**src/rtl/brew_dispense_scheduler.sv**
```systemverilog
// brew_dispense_scheduler: arbitrates tea/coffee requests and sequences heater, grinder and valve
module brew_dispense_scheduler #(
  parameter int unsigned HEAT_TIMEOUT = 20,
  parameter int unsigned GRIND_CYC    = 6,
  parameter int unsigned POUR_TEA_CYC = 12,
  parameter int unsigned POUR_COF_CYC = 10
) (
  input  logic       clk,
  input  logic       rst,
  input  logic [1:0] req_valid,
  input  logic [1:0] req_kind,
  output logic [1:0] req_ready,
  input  logic       water_ok,
  input  logic       coffee_ok,
  input  logic       temp_ok,
  output logic       heater_on,
  output logic       grinder_on,
  output logic       valve_on,
  output logic       busy,
  output logic       done,
  output logic       err,
  output logic [1:0] err_code,
  output logic       resp_id
);
  localparam logic [2:0] S_IDLE  = 3'd0;
  localparam logic [2:0] S_CHECK = 3'd1;
  localparam logic [2:0] S_HEAT  = 3'd2;
  localparam logic [2:0] S_GRIND = 3'd3;
  localparam logic [2:0] S_POUR  = 3'd4;
  localparam logic [2:0] S_DONE  = 3'd5;
  localparam logic [2:0] S_ERR   = 3'd6;
  localparam logic [7:0] HEAT_LAST     = 8'(HEAT_TIMEOUT - 1);
  localparam logic [7:0] GRIND_LAST    = 8'(GRIND_CYC - 1);
  localparam logic [7:0] POUR_TEA_LAST = 8'(POUR_TEA_CYC - 1);
  localparam logic [7:0] POUR_COF_LAST = 8'(POUR_COF_CYC - 1);
  logic [2:0] state_q, state_d;
  logic [7:0] cnt_q, cnt_d;
  logic [1:0] code_q, code_d;
  logic       rr_q, rr_d;
  logic       id_q, id_d;
  logic       kind_q, kind_d;
  logic       pick, accept;
  logic [7:0] pour_last;
  // round-robin grant: a lone requester wins, a tie goes to the port not served last
  always_comb begin
    pick = (req_valid == 2'b11) ? ~rr_q : req_valid[1];
    req_ready = (state_q == S_IDLE && |req_valid) ? (pick ? 2'b10 : 2'b01) : 2'b00;
    accept = |(req_valid & req_ready);
  end
  // sequence control; the counter restarts on every state change
  always_comb begin
    state_d = state_q;
    rr_d = rr_q;
    id_d = id_q;
    kind_d = kind_q;
    code_d = code_q;
    pour_last = kind_q ? POUR_COF_LAST : POUR_TEA_LAST;
    case (state_q)
      S_IDLE: if (accept) begin
        state_d = S_CHECK;
        rr_d = pick;
        id_d = pick;
        kind_d = req_kind[pick];
      end
      S_CHECK: begin
        state_d = (!water_ok || (kind_q && !coffee_ok)) ? S_ERR : S_HEAT;
        code_d = !water_ok ? 2'b01 : 2'b10;
      end
      S_HEAT: if (temp_ok) state_d = kind_q ? S_GRIND : S_POUR;
        else if (cnt_q == HEAT_LAST) begin
          state_d = S_ERR;
          code_d = 2'b11;
        end
      S_GRIND: if (cnt_q == GRIND_LAST) state_d = S_POUR;
      S_POUR: if (!water_ok) begin
          state_d = S_ERR;
          code_d = 2'b01;
        end else if (cnt_q == pour_last) state_d = S_DONE;
      default: state_d = S_IDLE;
    endcase
    cnt_d = (state_d != state_q || state_q == S_IDLE) ? 8'd0 : cnt_q + 8'd1;
  end
  // Moore decode of actuators and status from the state register
  always_comb begin
    busy = state_q != S_IDLE;
    heater_on = state_q == S_HEAT || state_q == S_POUR;
    grinder_on = state_q == S_GRIND;
    valve_on = state_q == S_POUR;
    done = state_q == S_DONE;
    err = state_q == S_ERR;
    err_code = (state_q == S_ERR) ? code_q : 2'b00;
    resp_id = id_q;
  end
  // state registers; rr_q resets to 1 so port 0 wins the first tie
  always_ff @(posedge clk) begin
    if (rst) begin
      state_q <= S_IDLE;
      cnt_q <= 8'd0;
      code_q <= 2'b00;
      rr_q <= 1'b1;
      id_q <= 1'b0;
      kind_q <= 1'b0;
    end else begin
      state_q <= state_d;
      cnt_q <= cnt_d;
      code_q <= code_d;
      rr_q <= rr_d;
      id_q <= id_d;
      kind_q <= kind_d;
    end
  end
endmodule

```
**config.mk**
```make
export PLATFORM = asap7
export DESIGN_NAME = brew_dispense_scheduler
export DESIGN_NICKNAME = d
export VERILOG_FILES = /design/src/rtl/brew_dispense_scheduler.sv
export SDC_FILE = /design/constraint.sdc
export NUM_CORES = 1
export LEC_CHECK = 0
export BUFFER_PORTS_ARGS = -buffer_cell BUFx2_ASAP7_75t_R
export CORE_AREA = 2.5 2.5 8 8.2
export CORNER = TC
export DETAILED_ROUTE_END_ITERATION = 10
export DIE_AREA = 0 0 10.5 10.7
export PLACE_DENSITY = 0.85
export SYNTH_ARGS = -nofsm -noshare
export SYNTH_HDL_FRONTEND = slang
export SYNTH_SLANG_ARGS = --single-unit
```
**constraint.sdc**
```tcl
# times in ps, capacitances in fF
create_clock -name clk -period 700 [get_ports clk]
set_input_delay 35 -clock clk [delete_from_list [all_inputs] [get_ports clk]]
set_output_delay 35 -clock clk [all_outputs]
set_load 1 [all_outputs]
```
# Word level (Yosys, flattened, before mapping)

Index checks and enable logic that the tools add are counted.

Register bits: 16
Output and inout port bits: 11
Logic and storage cells: 60

Add/subtract/negate cells: 1
Order comparisons: 1
Eq/ne operators: 14
Multiplexer cells: 21
Bitwise logic cells: 2
Reductions and logical operators: 15

Operators by type and width:

| operator            | number |
|---|---|
| $mux 3              | 8 |
| $mux 2              | 8 |
| $pmux 3 s5          | 1 |
| $eq 3x3->1 const B  | 3 |
| $add 8x1->8 const B | 1 |
| $eq 8x3->1 const B  | 1 |
| $eq 8x4->1          | 1 |
| $eq 8x5->1 const B  | 1 |
| $eq 3x2->1 const B  | 2 |
| $ne 2x2->1 const B  | 3 |
| $pmux 2 s3          | 1 |
| $reduce_bool 3->1   | 2 |
| $reduce_or 2->1     | 3 |
| $reduce_and 4->1    | 1 |
| $eq 3x1->1 const B  | 1 |
| $logic_not 3->1     | 1 |
| $logic_or 1x1->1    | 3 |
| $mux 1              | 3 |
| $ne 3x3->1          | 1 |
| $and 2x2->2         | 1 |
| $eq 2x2->1 const B  | 1 |
| $logic_and 1x1->1   | 2 |
| $logic_not 1->1     | 2 |
| $lt 1x2->1 const B  | 1 |
| other kinds (2)     | 2 |

# Longest topological paths before layout

Gate-level depths: netlist of run 1.

Depth after elaboration: 11
Gate-level depth with buffers: 9
Mapped depth without buffers: 6

# Worst setup path after synthesis of run 1

Ideal clock, no wire load.

Kind: register to register
Start point: reg state_q[0]
End point: reg cnt_q[0]
Data arrival time: 252.6 ps
Data required time: 679.5 ps
Slack: 426.9 ps
Stages on the path, launching flop included: 10
Clock period less this slack: 273.1 ps
Cells stage by stage: DFFHQNx1 BUFx12f INVx6 AND3x4 BUFx6f OA21x2 AO31x2 OA211x2 BUFx6f AND4x2

RTL lines:

| item                      | line | source |
|---|---|---|
| from (decl)               | 36   | `logic [2:0] state_q, state_d;` |
| from (signal assigned)    | 104  | `state_q <= state_d;` |
| $eq 3x2->1                | -    |  |
| via grinder_on            | 17   | `output logic grinder_on,` |
| $pmux 3 s5                | 58   | `case (state_q)` |
| $ne 3x3->1                | 81   | `cnt_d = (state_d != state_q \|\| state_q == S_IDLE) ? 8'd0 : cnt_q + 8'd1;` |
| $logic_or 1x1->1          | 81   |  |
| $reduce_or 2->1 (no line) | -    |  |
| to (signal assigned)      | 105  | `cnt_q <= cnt_d;` |
| to (decl)                 | 37   | `logic [7:0] cnt_q, cnt_d;` |

The timed path passes the listed nets, and every way through them passes these cells.
A chain may end at the register's enable or synchronous reset.

# Final worst setup path of run 1

Start point: reg state_q[2]
End point: reg cnt_q[2]

Longest elaborated chain between the ends: 10

RTL lines:

| item                          | line       | source |
|---|---|---|
| $logic_not 3->1               | 47, 58, 81 |  |
| $logic_and 1x1->1             | 47         | `req_ready = (state_q == S_IDLE && \|req_valid) ? (pick ? 2'b10 : 2'b01) : 2'b00;` |
| $mux 2                        | 47         |  |
| $and 2x2->2                   | 48         | `accept = \|(req_valid & req_ready);` |
| $reduce_or 2->1               | 48         |  |
| $mux 3                        | 59         | `S_IDLE: if (accept) begin` |
| $pmux 3 s5                    | 58         |  |
| $ne 3x3->1                    | 81         |  |
| $logic_or 1x1->1 (*)          | 81         |  |
| $reduce_or 2->1 (no line) (*) | -          |  |

Mark *: on every way between the ends. The rest lies on a longest branch, timed or not.

==> flow_summary.html, run 1 <==
<table>
<tr><th>Metric</th><th>Value</th></tr>
<tr><th colspan="2">Status</th></tr>
<tr><td>Status</td><td>finished clean</td></tr>
<tr><th colspan="2">Detailed routing</th></tr>
<tr><td>Post-route DRC</td><td>0</td></tr>
<tr><td>Average wire per standard cell</td><td>1.76 um</td></tr>
<tr><td>Total vias in the final route</td><td>1176</td></tr>
<tr><td>TritonRoute pass-1 iters</td><td>3</td></tr>
<tr><td>Detailed Route Iter0 Violations</td><td>33</td></tr>
<tr><td>Ratio of routed vias to standard cells</td><td>6.46</td></tr>
<tr><td>Number of nets still failing antenna checks after routing</td><td>0</td></tr>
<tr><td>Final routed wirelength across all metal layers</td><td>320 um</td></tr>
<tr><th colspan="2">Job</th></tr>
<tr><td># Max-Cap Violations</td><td>0</td></tr>
<tr><th colspan="2">Timing</th></tr>
<tr><td>Final worst hold slack</td><td>6.41 ps</td></tr>
<tr><td>Count of pins over their slew limit</td><td>0</td></tr>
<tr><td>Headroom to the max-slew limit</td><td>67.8%</td></tr>
<tr><td>Final hold violation count</td><td>0</td></tr>
<tr><td>Setup TNS</td><td>0 ps</td></tr>
<tr><td>Skew final</td><td>3.64 ps</td></tr>
<tr><td>Transition at the pin with the smallest max-transition slack</td><td>103 ps</td></tr>
<tr><td>Part of the cycle the worst path needs</td><td>45.7%</td></tr>
<tr><td>Number of endpoints failing setup at the final stage</td><td>0</td></tr>
<tr><td>Highest Clock Rate</td><td>3.13 GHz</td></tr>
<tr><td>Min cycle time layout</td><td>320 ps</td></tr>
<tr><td>Unrepaired setup endpoints after global routing</td><td>false</td></tr>
<tr><th colspan="2">Yosys</th></tr>
<tr><td>Synth Warn #</td><td>1</td></tr>
<tr><td>Share of synthesized registers carrying an async set or reset</td><td>0%</td></tr>
<tr><td>Number of cells produced by synthesis</td><td>125</td></tr>
<tr><td>Synth Area per Inst</td><td>0.127 um^2</td></tr>
<tr><td>Count of cell types in the netlist</td><td>35</td></tr>
<tr><td>Dominant cells by area after synthesis</td><td>DFFHQNx1_ASAP7_75t_R (29%), AND4x2_ASAP7_75t_R (5.9%), INVx1_ASAP7_75t_R (5.2%)</td></tr>
<tr><td>Share of the synthesized area in the top cell type</td><td>29.4%</td></tr>
<tr><td>Ys flop type</td><td>DFFHQNx1_ASAP7_75t_R</td></tr>
<tr><td>Library cell occupying the most area in the post-synthesis netlist</td><td>DFFHQNx1_ASAP7_75t_R</td></tr>
<tr><td>Post-synthesis sequential element count</td><td>16</td></tr>
<tr><td>Syn Nets</td><td>134</td></tr>
<tr><td>Synthesized area</td><td>15.8 um^2</td></tr>
<tr><td>Sequential area share after synthesis</td><td>29.4%</td></tr>
<tr><th colspan="2">Critical path</th></tr>
<tr><td>Critical Path RT</td><td>744 ps</td></tr>
<tr><td>Crit path launch</td><td>state_q[2]</td></tr>
<tr><td>Crit path kind</td><td>reg2reg</td></tr>
<tr><td>Startpoint class of the critical path</td><td>flip-flop</td></tr>
<tr><td>RR Startpoint</td><td>state_q[2]</td></tr>
<tr><td>Worst R2R End</td><td>cnt_q[2]</td></tr>
<tr><td>Crit end category</td><td>flip-flop</td></tr>
<tr><td>Critical path data arrival time</td><td>364 ps</td></tr>
<tr><td>Reg2reg setup slack</td><td>380 ps</td></tr>
<tr><td>Highest fanout seen on the critical path</td><td>13</td></tr>
<tr><td>Length in cells of the worst reg-to-reg path</td><td>6</td></tr>
<tr><td>Last element of the critical path</td><td>cnt_q[2]</td></tr>
<tr><th colspan="2">Finish</th></tr>
<tr><td>Final Non-Filler Cells</td><td>182</td></tr>
<tr><td>Ant diodes</td><td>0</td></tr>
<tr><td>Share of post-route cells with drive strength above 1</td><td>45.1%</td></tr>
<tr><td>Most common library cell in the layout ignoring fill and taps</td><td>BUFx2_ASAP7_75t_R</td></tr>
<tr><td>Total of fill cells in the finished design</td><td>171</td></tr>
<tr><td>Signed area change from the synthesized netlist to the final layout</td><td>13.1%</td></tr>
<tr><td>Leading cell types in the layout, fill and taps excluded</td><td>BUFx2_ASAP7_75t_R (22), INVx1_ASAP7_75t_R (19), DFFHQNx1_ASAP7_75t_R (16), NOR2x1_ASAP7_75t_R (9)</td></tr>
<tr><td>Post-Route Utilization</td><td>60.8%</td></tr>
<tr><td>Final Instance Area</td><td>17.9 um^2</td></tr>
<tr><td>Number of nets in the final layout</td><td>152</td></tr>
<tr><th colspan="2">CTS</th></tr>
<tr><td>Post-CTS clock slew at the launch and capture registers of the worst setup and hold paths</td><td>31 ps</td></tr>
<tr><td>Maximum level of the CTS H-tree</td><td>1</td></tr>
<tr><td>Number of buffers on the longest clock path</td><td>2</td></tr>
<tr><td>Num CTS Buffers</td><td>3</td></tr>
<tr><td>Number of sinks driven by the clock tree</td><td>16</td></tr>
<tr><td>Number of hold-repair buffers added at the cts stage</td><td>0</td></tr>
<tr><td>Buffer type at the clock tree root</td><td>BUFx2_ASAP7_75t_R</td></tr>
<tr><td>TritonCTS clock tree</td><td>done</td></tr>
<tr><td>Buffer count from post-CTS setup fixing</td><td>0</td></tr>
<tr><td>Insertion delay to the later sink of the worst-skew pair</td><td>45 ps</td></tr>
<tr><td>Count of cells resized by post-cts repair</td><td>0</td></tr>
<tr><th colspan="2">Power</th></tr>
<tr><td>Static leakage</td><td>15.5 nW</td></tr>
<tr><td>Power per unit of standard cell area</td><td>5640 nW/um^2</td></tr>
<tr><td>Worst IR Drop VDD</td><td>2360 uV</td></tr>
<tr><th colspan="2">Place</th></tr>
<tr><td>Cell Area, Placed</td><td>17.6 um^2</td></tr>
<tr><td># placed instances</td><td>178</td></tr>
<tr><td>Detailed placer's ending HPWL</td><td>260 um</td></tr>
<tr><td>GP Congestion</td><td>0.481</td></tr>
<tr><td>Port Buf Inserts</td><td>19</td></tr>
<tr><th colspan="2">Floorplanning</th></tr>
<tr><td>Number of I/O pins</td><td>20</td></tr>
<tr><td>Floorplan row count</td><td>20</td></tr>
<tr><td>Initial standard-cell utilization of the core</td><td>53.8%</td></tr>
<tr><td>Horiz. Die Dim</td><td>10.5 um</td></tr>
<tr><td>Area of the die</td><td>112 um^2</td></tr>
<tr><td>Core Region</td><td>29.5 um^2</td></tr>
<tr><td>DIE HEIGHT</td><td>10.7 um</td></tr>
<tr><th colspan="2">Global route</th></tr>
<tr><td>Remaining global-route overflow</td><td>0</td></tr>
<tr><td>Global-route wire length before repair</td><td>522 um</td></tr>
<tr><td>Via count of the first global-routing pass</td><td>1145</td></tr>
<tr><td>Pin count of the biggest net entering global routing</td><td>14</td></tr>
<tr><td>GRT Util Overall</td><td>3.56%</td></tr>
<tr><th colspan="2">Hold path</th></tr>
<tr><td>Kind of path behind the tightest hold check</td><td>in2reg</td></tr>
<tr><td>Hold Startpoint</td><td>rst</td></tr>
</table>
[area by class of cell]
type                    count  area [um^2]  area share (%)
flip-flops and latches     16         4.67            26.0
repair buffers             19         1.39            7.73
inverters                  20        0.948            5.29
well taps                  40         1.17            6.51
multi-input cells          83         9.42            52.6
clock buffers               4        0.335            1.87
[worst min path at each step]
| stage | to | depth (start not counted) |
|---|---|---|
| floorplan | code_q[1] | 1 |
| detailed placement | code_q[1] | 2 |
| global route | state_q[0] | 2 |
| CTS | code_q[1] | 2 |
| global placement | code_q[1] | 2 |
| finish | code_q[1] | 2 |
[metal layers]
| layer | GRT usage (%) | vias to the layer above | routed length [um] |
|---|---|---|---|
| M1 | - | 469 | - |
| M2 | 7.07 | 626 | 114 |
| M3 | 7.09 | 65 | 156 |
| M4 | 1.21 | 16 | 28 |
| M5 | 1.99 | 0 | 21 |
| M6 | 0 | 0 | 0 |
| M7 | 0 | - | 0 |
[sequential cells by signal, summed over array words and instances, names as in the netlist]
name	cells
cnt_q	8
state_q	3
code_q	2
kind_q	1
resp_id	1
rr_q	1
[critical path: stages (launching register included)]
cell,delay (ps)
DFFHQNx1_ASAP7_75t_R,99
INVx1_ASAP7_75t_R,43
OR5x2_ASAP7_75t_R,61
OA21x2_ASAP7_75t_R,22
AO31x2_ASAP7_75t_R,20
OA211x2_ASAP7_75t_R,48
AND4x2_ASAP7_75t_R,24
[stage by stage]
step	total power, mW	setup slack, ps
2_1_floorplan	0.0820	427
3_3_place_gp	0.0851	393
3_5_place_dp	0.0859	388
4_1_cts	0.101	383
5_1_grt	0.105	370
6_report	0.101	380
[Yosys cell counts, types with 2 or more instances]
master	number
OA21x2_ASAP7_75t_R	4
XNOR2x2_ASAP7_75t_R	5
BUFx3_ASAP7_75t_R	3
AND4x2_ASAP7_75t_R	8
BUFx6f_ASAP7_75t_R	2
OA211x2_ASAP7_75t_R	6
AND2x2_ASAP7_75t_R	6
INVx1_ASAP7_75t_R	19
AND3x1_ASAP7_75t_R	7
AOI211x1_ASAP7_75t_R	2
NAND2x1_ASAP7_75t_R	5
OAI21x1_ASAP7_75t_R	4
NOR2x1_ASAP7_75t_R	9
XOR2x2_ASAP7_75t_R	2
OR3x1_ASAP7_75t_R	8
DFFHQNx1_ASAP7_75t_R	16
[where the power goes]
part,internal (mW),total (mW),switching (mW),leakage [nW]
combinational,0.0210,0.0433,0.0222,11.7
sequential,0.0338,0.0416,0.00778,3.55
clock,0.00703,0.0162,0.00917,0.341
[kinds of logic after synthesis]
group | Yosys count | share of synthesized area (%)
AOI/OAI and AO/OA | 24 | 19.6
xor gates and xnor gates | 8 | 8.19
buffers and inverters | 26 | 11.1
DFF | 16 | 29.4
and+or+nand+nor | 51 | 31.6
Power figures use the tool's default switching activity.
==> run 2: changes to the inputs <==
Settings changed: CORE_AREA 2.5 2.5 8 8.2 to 2.5 2.5 8.2 8.4, DIE_AREA 0 0 10.5 10.7 to 0 0 10.7 10.9, PLACE_DENSITY 0.85 to 0.84.
Clock period 700 ps to 280 ps, I/O delays scaled along.
==> flow_summary.html, run 2 (synthesized netlist as in run 1, its figures left out) <==
<table>
<tr><th>Metric</th><th>Value</th></tr>
<tr><th colspan="2">CTS</th></tr>
<tr><td>Buffer count from post-CTS setup fixing</td><td>0 (unchanged)</td></tr>
<tr><td>Maximum level of the CTS H-tree</td><td>1 (unchanged)</td></tr>
<tr><td>Buffer type at the clock tree root</td><td>BUFx2_ASAP7_75t_R (unchanged)</td></tr>
<tr><td>Num CTS Buffers</td><td>3 (unchanged)</td></tr>
<tr><td>Post-CTS clock slew at the launch and capture registers of the worst setup and hold paths</td><td>28 ps (was 31 ps)</td></tr>
<tr><td>Number of sinks driven by the clock tree</td><td>16 (unchanged)</td></tr>
<tr><td>TritonCTS clock tree</td><td>done (unchanged)</td></tr>
<tr><td>Insertion delay to the later sink of the worst-skew pair</td><td>44 ps (was 45 ps)</td></tr>
<tr><td>Number of buffers on the longest clock path</td><td>2 (unchanged)</td></tr>
<tr><th colspan="2">Finish</th></tr>
<tr><td>Most common library cell in the layout ignoring fill and taps</td><td>BUFx2_ASAP7_75t_R (unchanged)</td></tr>
<tr><td>Share of post-route cells with drive strength above 1</td><td>52.8% (was 45.1%)</td></tr>
<tr><td>Signed area change from the synthesized netlist to the final layout</td><td>24.8% (was 13.1%)</td></tr>
<tr><td>Register with the highest flop count</td><td>cnt_q (unchanged)</td></tr>
<tr><td>Ant diodes</td><td>0 (unchanged)</td></tr>
<tr><td>Largest register FFs</td><td>8 (unchanged)</td></tr>
<tr><td>Number of nets in the final layout</td><td>171 (was 152)</td></tr>
<tr><td>Largest registers</td><td>cnt_q x8, state_q x3, code_q x2 (unchanged)</td></tr>
<tr><td>Leading cell types in the layout, fill and taps excluded</td><td>BUFx2_ASAP7_75t_R (25), INVx1_ASAP7_75t_R (19), DFFHQNx1_ASAP7_75t_R (16), BUFx3_ASAP7_75t_R (14) (was BUFx2_ASAP7_75t_R (22), INVx1_ASAP7_75t_R (19), DFFHQNx1_ASAP7_75t_R (16), NOR2x1_ASAP7_75t_R (9))</td></tr>
<tr><th colspan="2">Place</th></tr>
<tr><td>Port Buf Inserts</td><td>19 (unchanged)</td></tr>
<tr><td>Detailed placer's ending HPWL</td><td>270 um (was 260 um)</td></tr>
<tr><td>GP Congestion</td><td>0.474 (was 0.481)</td></tr>
<tr><td>Setup slack after placement</td><td>4.04 ps (was 388 ps)</td></tr>
<tr><th colspan="2">Floorplanning</th></tr>
<tr><td>Floorplan row count</td><td>21 (was 20)</td></tr>
<tr><td>Core Region</td><td>31.8 um^2 (was 29.5 um^2)</td></tr>
<tr><td>Number of I/O pins</td><td>20 (unchanged)</td></tr>
<tr><td>Initial standard-cell utilization of the core</td><td>49.8% (was 53.8%)</td></tr>
<tr><td>DIE HEIGHT</td><td>10.9 um (was 10.7 um)</td></tr>
<tr><td>Area of the die</td><td>117 um^2 (was 112 um^2)</td></tr>
<tr><td>Horiz. Die Dim</td><td>10.7 um (was 10.5 um)</td></tr>
<tr><th colspan="2">Critical path</th></tr>
<tr><td>Critical path data arrival time</td><td>304 ps (was 364 ps)</td></tr>
<tr><td>Startpoint class of the critical path</td><td>flip-flop (unchanged)</td></tr>
<tr><td>Crit end category</td><td>flip-flop (unchanged)</td></tr>
<tr><td>Crit path kind</td><td>reg2reg (unchanged)</td></tr>
<tr><td>Highest fanout seen on the critical path</td><td>8 (was 13)</td></tr>
<tr><td>Critical Path RT</td><td>313 ps (was 744 ps)</td></tr>
<tr><th colspan="2">Detailed routing</th></tr>
<tr><td>TritonRoute pass-1 iters</td><td>3 (unchanged)</td></tr>
<tr><td>Final routed wirelength across all metal layers</td><td>326 um (was 320 um)</td></tr>
<tr><td>Detailed Route Iter0 Violations</td><td>21 (was 33)</td></tr>
<tr><td>Post-route DRC</td><td>0 (unchanged)</td></tr>
<tr><td>Number of nets still failing antenna checks after routing</td><td>0 (unchanged)</td></tr>
<tr><td>M3 routed wirelength</td><td>169 um (was 156 um)</td></tr>
<tr><td>Wire length on M4</td><td>20 um (was 28 um)</td></tr>
<tr><td>Average wire per standard cell</td><td>1.61 um (was 1.76 um)</td></tr>
<tr><td>Total vias in the final route</td><td>1249 (was 1176)</td></tr>
<tr><td>DRT M2 WL</td><td>123 um (was 114 um)</td></tr>
<tr><td>Ratio of routed vias to standard cells</td><td>6.15 (was 6.46)</td></tr>
<tr><th colspan="2">Timing</th></tr>
<tr><td>Count of pins over their slew limit</td><td>0 (unchanged)</td></tr>
<tr><td>Transition at the pin with the smallest max-transition slack</td><td>60.1 ps (was 103 ps)</td></tr>
<tr><td>Unrepaired setup endpoints after global routing</td><td>false (unchanged)</td></tr>
<tr><td>Setup ws final</td><td>8.45 ps (was 380 ps)</td></tr>
<tr><td>Highest Clock Rate</td><td>3.68 GHz (was 3.13 GHz)</td></tr>
<tr><td>Setup TNS</td><td>0 ps (unchanged)</td></tr>
<tr><td>Number of endpoints failing setup at the final stage</td><td>0 (unchanged)</td></tr>
<tr><td>Part of the cycle the worst path needs</td><td>97.0% (was 45.7%)</td></tr>
<tr><td>Skew final</td><td>3.16 ps (was 3.64 ps)</td></tr>
<tr><td>Final hold violation count</td><td>0 (unchanged)</td></tr>
<tr><td>Headroom to the max-slew limit</td><td>81.2% (was 67.8%)</td></tr>
<tr><td>Min cycle time layout</td><td>272 ps (was 320 ps)</td></tr>
<tr><td>Final worst hold slack</td><td>8.39 ps (was 6.41 ps)</td></tr>
<tr><th colspan="2">Status</th></tr>
<tr><td>Status</td><td>finished clean (unchanged)</td></tr>
<tr><th colspan="2">Global route</th></tr>
<tr><td>Via count of the first global-routing pass</td><td>1204 (was 1145)</td></tr>
<tr><td>GRT Util Overall</td><td>3.32% (was 3.56%)</td></tr>
<tr><td>Remaining global-route overflow</td><td>0 (unchanged)</td></tr>
<tr><td>Global-route wire length before repair</td><td>523 um (was 522 um)</td></tr>
<tr><td>Pin count of the biggest net entering global routing</td><td>13 (was 14)</td></tr>
<tr><th colspan="2">Hold path</th></tr>
<tr><td>Kind of path behind the tightest hold check</td><td>in2reg (unchanged)</td></tr>
<tr><th colspan="2">Power</th></tr>
<tr><td>Static leakage</td><td>19.0 nW (was 15.5 nW)</td></tr>
<tr><td>Sum of internal, switching and leakage power</td><td>0.270 mW (was 0.101 mW)</td></tr>
<tr><td>Worst IR Drop VDD</td><td>10500 uV (was 2360 uV)</td></tr>
<tr><td>Power per unit of standard cell area</td><td>13700 nW/um^2 (was 5640 nW/um^2)</td></tr>
<tr><th colspan="2">Job</th></tr>
<tr><td># Max-Cap Violations</td><td>0 (unchanged)</td></tr>
</table>
==> run 2: repair_timing <==
action,in CTS,in global routing
resized for setup,0,2
setup endpoints to repair,0,9
hold endpoints to repair,4,0
hold buffers,3,0
==> run 2: critical path, stage by stage (launching register included) <==
cell and delay, ps:
DFFHQNx1_ASAP7_75t_R 67, BUFx3_ASAP7_75t_R 32, NAND2x2_ASAP7_75t_R 13, BUFx3_ASAP7_75t_R 21, NOR2x1_ASAP7_75t_R 17, AO221x2_ASAP7_75t_R 43, OAI21x1_ASAP7_75t_R 21, AND4x2_ASAP7_75t_R 44
==> run 2: power breakdown <==
| group | internal, mW | switching (mW) |
|---|---|---|
| clock network | 0.0176 | 0.0216 |
| registers | 0.0844 | 0.00838 |
| logic | 0.0675 | 0.0707 |
| total | 0.170 | 0.101 |
==> run 2: cell type report <==
class / count / area, um^2
flip-flops and latches: 16 / 4.67
fillers: 176 / 12.1
clock buffers: 4 / 0.335
inverters: 20 / 0.948
well taps: 42 / 1.22
repair buffers: 38 / 3.12
multi-input cells: 83 / 9.49
==> run 2: per-layer routing <==
metal	vias to the layer above	part of all wire [%]	track usage [%]
M3	62	52	7.10
M6	0	0	0
M7	-	0	0
M5	0	4.0	0.852
M4	10	6.1	1.58
M2	670	38	6.43
M1	507	-	-
==> run 2: per-stage QoR <==
step                      util (%)  cell area [um^2]  std cells
after CTS                     61.9              19.7        203
after global routing          62.1              19.8        203
final                         62.1              19.8        203
after global placement        60.2              19.2        196
after detailed placement      60.2              19.2        196
after floorplan                  -              15.8        125
==> run 2: final timing paths <==
check | from | endpoint | slack (ps) | depth (start not counted)
setup / recovery | state_q[1] | cnt_q[3] | 8 | 7
hold / removal | req_kind[0] | kind_q | 8 | 4
setup reg to reg | state_q[1] | cnt_q[3] | 8 | 7
hold reg to reg | code_q[1] | code_q[1] | 59 | 1
==> run 3: changes to the inputs <==
==> constraint.sdc (replaced) <==
# times in ps, capacitances in fF
create_clock -name clk -period 280 [get_ports clk]
set_input_delay 14 -clock clk [delete_from_list [all_inputs] [get_ports clk]]
set_output_delay 14 -clock clk [all_outputs]
set_load 5 [all_outputs]
==> flow_summary.html, run 3 (synthesized netlist as in run 1, its figures left out) <==
<table>
<tr><th>Metric</th><th>Value</th></tr>
<tr><th colspan="2">Finish</th></tr>
<tr><td>Largest registers</td><td>cnt_q x8, state_q x3, code_q x2 (unchanged)</td></tr>
<tr><td>Share of post-route cells with drive strength above 1</td><td>53.7% (was 52.8%)</td></tr>
<tr><td>Register with the highest flop count</td><td>cnt_q (unchanged)</td></tr>
<tr><td>Largest register FFs</td><td>8 (unchanged)</td></tr>
<tr><td>Number of nets in the final layout</td><td>172 (was 171)</td></tr>
<tr><td>Signed area change from the synthesized netlist to the final layout</td><td>25.5% (was 24.8%)</td></tr>
<tr><td>Most common library cell in the layout ignoring fill and taps</td><td>BUFx2_ASAP7_75t_R (unchanged)</td></tr>
<tr><td>Ant diodes</td><td>0 (unchanged)</td></tr>
<tr><td>Leading cell types in the layout, fill and taps excluded</td><td>BUFx2_ASAP7_75t_R (25), INVx1_ASAP7_75t_R (18), DFFHQNx1_ASAP7_75t_R (16), BUFx3_ASAP7_75t_R (15) (was BUFx2_ASAP7_75t_R (25), INVx1_ASAP7_75t_R (19), DFFHQNx1_ASAP7_75t_R (16), BUFx3_ASAP7_75t_R (14))</td></tr>
<tr><th colspan="2">Power</th></tr>
<tr><td>Share of total power in the clock network</td><td>13.7% (was 14.5%)</td></tr>
<tr><td>Register share of total power</td><td>32.4% (was 34.3%)</td></tr>
<tr><td>Cell Int Power</td><td>0.171 mW (was 0.170 mW)</td></tr>
<tr><td>Net switching share of the total power</td><td>40.1% (was 37.3%)</td></tr>
<tr><td>Relative contribution of combinational cells to total power</td><td>53.9% (was 51.2%)</td></tr>
<tr><td>Worst IR Drop VDD</td><td>11000 uV (was 10500 uV)</td></tr>
<tr><td>Switching power</td><td>0.115 mW (was 0.101 mW)</td></tr>
<tr><td>Power per unit of standard cell area</td><td>14400 nW/um^2 (was 13700 nW/um^2)</td></tr>
<tr><td>Static leakage</td><td>19.2 nW (was 19.0 nW)</td></tr>
<tr><th colspan="2">Detailed routing</th></tr>
<tr><td>Total vias in the final route</td><td>1234 (was 1249)</td></tr>
<tr><td>TritonRoute pass-1 iters</td><td>3 (unchanged)</td></tr>
<tr><td>Number of nets still failing antenna checks after routing</td><td>0 (unchanged)</td></tr>
<tr><td>Post-route DRC</td><td>0 (unchanged)</td></tr>
<tr><td>Final routed wirelength across all metal layers</td><td>325 um (was 326 um)</td></tr>
<tr><td>Ratio of routed vias to standard cells</td><td>6.05 (was 6.15)</td></tr>
<tr><td>Detailed Route Iter0 Violations</td><td>23 (was 21)</td></tr>
<tr><td>Average wire per standard cell</td><td>1.59 um (was 1.61 um)</td></tr>
<tr><th colspan="2">Global route</th></tr>
<tr><td>GRT Util Overall</td><td>3.33% (was 3.32%)</td></tr>
<tr><td>Pin count of the biggest net entering global routing</td><td>13 (unchanged)</td></tr>
<tr><td>Remaining global-route overflow</td><td>0 (unchanged)</td></tr>
<tr><td>Via count of the first global-routing pass</td><td>1214 (was 1204)</td></tr>
<tr><td>Global-route wire length before repair</td><td>525 um (was 523 um)</td></tr>
<tr><th colspan="2">Critical path</th></tr>
<tr><td>Startpoint class of the critical path</td><td>flip-flop (unchanged)</td></tr>
<tr><td>CP dominant cell by count</td><td>OR3x1_ASAP7_75t_R (was BUFx3_ASAP7_75t_R)</td></tr>
<tr><td>Largest stage delay, worst path</td><td>65 ps (was 67 ps)</td></tr>
<tr><td>Crit-path leading delay family</td><td>simple AND/OR/NAND/NOR gates (unchanged)</td></tr>
<tr><td>Cell breakdown of the critical path</td><td>BUFx3 -&gt; OR3x1 -&gt; OR3x1 -&gt; OR3x1 -&gt; XOR2x2 -&gt; AND4x2 (was BUFx3 -&gt; NAND2x2 -&gt; BUFx3 -&gt; NOR2x1 -&gt; AO221x2 -&gt; OAI21x1 -&gt; AND4x2)</td></tr>
<tr><td>Crit end category</td><td>flip-flop (unchanged)</td></tr>
<tr><td>Critical path data arrival time</td><td>307 ps (was 304 ps)</td></tr>
<tr><td>Critical Path RT</td><td>315 ps (was 313 ps)</td></tr>
<tr><td>Standard cell with the maximum stage delay on the critical path</td><td>DFFHQNx1_ASAP7_75t_R (unchanged)</td></tr>
<tr><td>Buffers &amp; Inverters on Critical Path</td><td>1 (was 2)</td></tr>
<tr><td>Highest fanout seen on the critical path</td><td>3 (was 8)</td></tr>
<tr><td>Crit path kind</td><td>reg2reg (unchanged)</td></tr>
<tr><th colspan="2">Hold path</th></tr>
<tr><td>Kind of path behind the tightest hold check</td><td>in2reg (unchanged)</td></tr>
<tr><th colspan="2">Floorplanning</th></tr>
<tr><td>Initial standard-cell utilization of the core</td><td>49.8% (unchanged)</td></tr>
<tr><td>Horiz. Die Dim</td><td>10.7 um (unchanged)</td></tr>
<tr><td>Floorplan row count</td><td>21 (unchanged)</td></tr>
<tr><td>Number of I/O pins</td><td>20 (unchanged)</td></tr>
<tr><td>Core Region</td><td>31.8 um^2 (unchanged)</td></tr>
<tr><td>DIE HEIGHT</td><td>10.9 um (unchanged)</td></tr>
<tr><td>Area of the die</td><td>117 um^2 (unchanged)</td></tr>
<tr><th colspan="2">Timing</th></tr>
<tr><td>Number of endpoints failing setup at the final stage</td><td>0 (unchanged)</td></tr>
<tr><td>Final worst hold slack</td><td>8.28 ps (was 8.39 ps)</td></tr>
<tr><td>Highest Clock Rate</td><td>3.69 GHz (was 3.68 GHz)</td></tr>
<tr><td>Headroom to the max-slew limit</td><td>81.3% (was 81.2%)</td></tr>
<tr><td>Transition at the pin with the smallest max-transition slack</td><td>59.8 ps (was 60.1 ps)</td></tr>
<tr><td>Final hold violation count</td><td>0 (unchanged)</td></tr>
<tr><td>Skew final</td><td>3.19 ps (was 3.16 ps)</td></tr>
<tr><td>Min cycle time layout</td><td>271 ps (was 272 ps)</td></tr>
<tr><td>Unrepaired setup endpoints after global routing</td><td>false (unchanged)</td></tr>
<tr><td>Setup TNS</td><td>0 ps (unchanged)</td></tr>
<tr><td>Part of the cycle the worst path needs</td><td>96.9% (was 97.0%)</td></tr>
<tr><td>Count of pins over their slew limit</td><td>0 (unchanged)</td></tr>
<tr><th colspan="2">Place</th></tr>
<tr><td>Port Buf Inserts</td><td>19 (unchanged)</td></tr>
<tr><td>Detailed placer's ending HPWL</td><td>270 um (unchanged)</td></tr>
<tr><td>GP Congestion</td><td>0.474 (unchanged)</td></tr>
<tr><th colspan="2">CTS</th></tr>
<tr><td>Number of buffers on the longest clock path</td><td>2 (unchanged)</td></tr>
<tr><td>Post-CTS clock slew at the launch and capture registers of the worst setup and hold paths</td><td>29 ps (was 28 ps)</td></tr>
<tr><td>Buffer type at the clock tree root</td><td>BUFx2_ASAP7_75t_R (unchanged)</td></tr>
<tr><td>TritonCTS clock tree</td><td>done (unchanged)</td></tr>
<tr><td>Insertion delay to the later sink of the worst-skew pair</td><td>44 ps (about the same)</td></tr>
<tr><td>Maximum level of the CTS H-tree</td><td>1 (unchanged)</td></tr>
<tr><td>Num CTS Buffers</td><td>3 (unchanged)</td></tr>
<tr><td>Number of sinks driven by the clock tree</td><td>16 (unchanged)</td></tr>
<tr><th colspan="2">Job</th></tr>
<tr><td># Max-Cap Violations</td><td>0 (unchanged)</td></tr>
<tr><th colspan="2">Status</th></tr>
<tr><td>Status</td><td>finished clean (unchanged)</td></tr>
</table>
## run 3: cell count changes in the layout (fill, tap and decap cells not counted), sizes merged
| cell | before | now |
|---|---|---|
| BUF | 42 | 43 |
## run 3: through the flow
stage | instances | util [%] | power [mW] | cell area [um^2] | setup WS, ps
after detailed placement | 196 | 60.2 | 0.245 | 19.2 | 4.04
after floorplan | 125 | - | 0.218 | 15.8 | 2.31
after global placement | 196 | 60.2 | 0.243 | 19.2 | 6.38
after global routing | 204 | 62.5 | 0.295 | 19.9 | 0.996
after CTS | 204 | 62.2 | 0.284 | 19.8 | 3.67
final | 204 | 62.5 | 0.286 | 19.9 | 8.66
## run 3: area by class of cell
type                       count  area, um^2
timing repair buffer          39        3.21
fill                         174        12.0
clock buffer                   4       0.335
inverter                      20       0.962
tap                           42        1.22
sequential                    16        4.67
multi-input combinational     83        9.49
## run 3: metal layers
layer  global-route usage [%]  wire (um)  up-vias
M2                       6.43        125      666
M4                       1.58         18       10
M3                       7.15        168       49
M5                      0.852         13        0
M6                          0          0        0
M1                          -          -      509
M7                          0          0        -
## run 3: timing repair
| item | in CTS | in global routing |
|---|---|---|
| endpoints found under the setup margin | 1 | 9 |
| gates cloned | 0 | 0 |
| setup buffers | 1 | 0 |
| pin swaps | 0 | 1 |
| gates resized for setup | 0 | 3 |
| hold buffers | 3 | 0 |
| endpoints found under the hold margin | 4 | 0 |
## run 3: power by group through the flow
| stage | registers [mW] | clock network, mW | logic, mW |
|---|---|---|---|
| after floorplan | 0.0952 | 0 | 0.123 |
| after CTS | 0.0928 | 0.0398 | 0.152 |
| final | 0.0926 | 0.0392 | 0.154 |
| after global placement | 0.0958 | 0 | 0.147 |
| after global routing | 0.0933 | 0.0420 | 0.160 |
| after detailed placement | 0.0961 | 0 | 0.149 |
## run 3: final timing paths
kind	startpoint	endpoint	slack [ps]	cells after the start
worst max-delay path	cnt_q[1]	cnt_q[7]	9	6
worst min-delay path	req_kind[0]	kind_q	8	4
worst max register to register	cnt_q[1]	cnt_q[7]	9	6
worst min register to register	code_q[1]	code_q[1]	59	1
## run 3: worst reg2reg max path: cells and delay by family, from the launching register on
family / cells / stage delay [ps]
XOR/XNOR: 1 / 35
AND/OR/NAND/NOR: 4 / 135
buffers and inverters: 1 / 28
flip-flops: 1 / 65
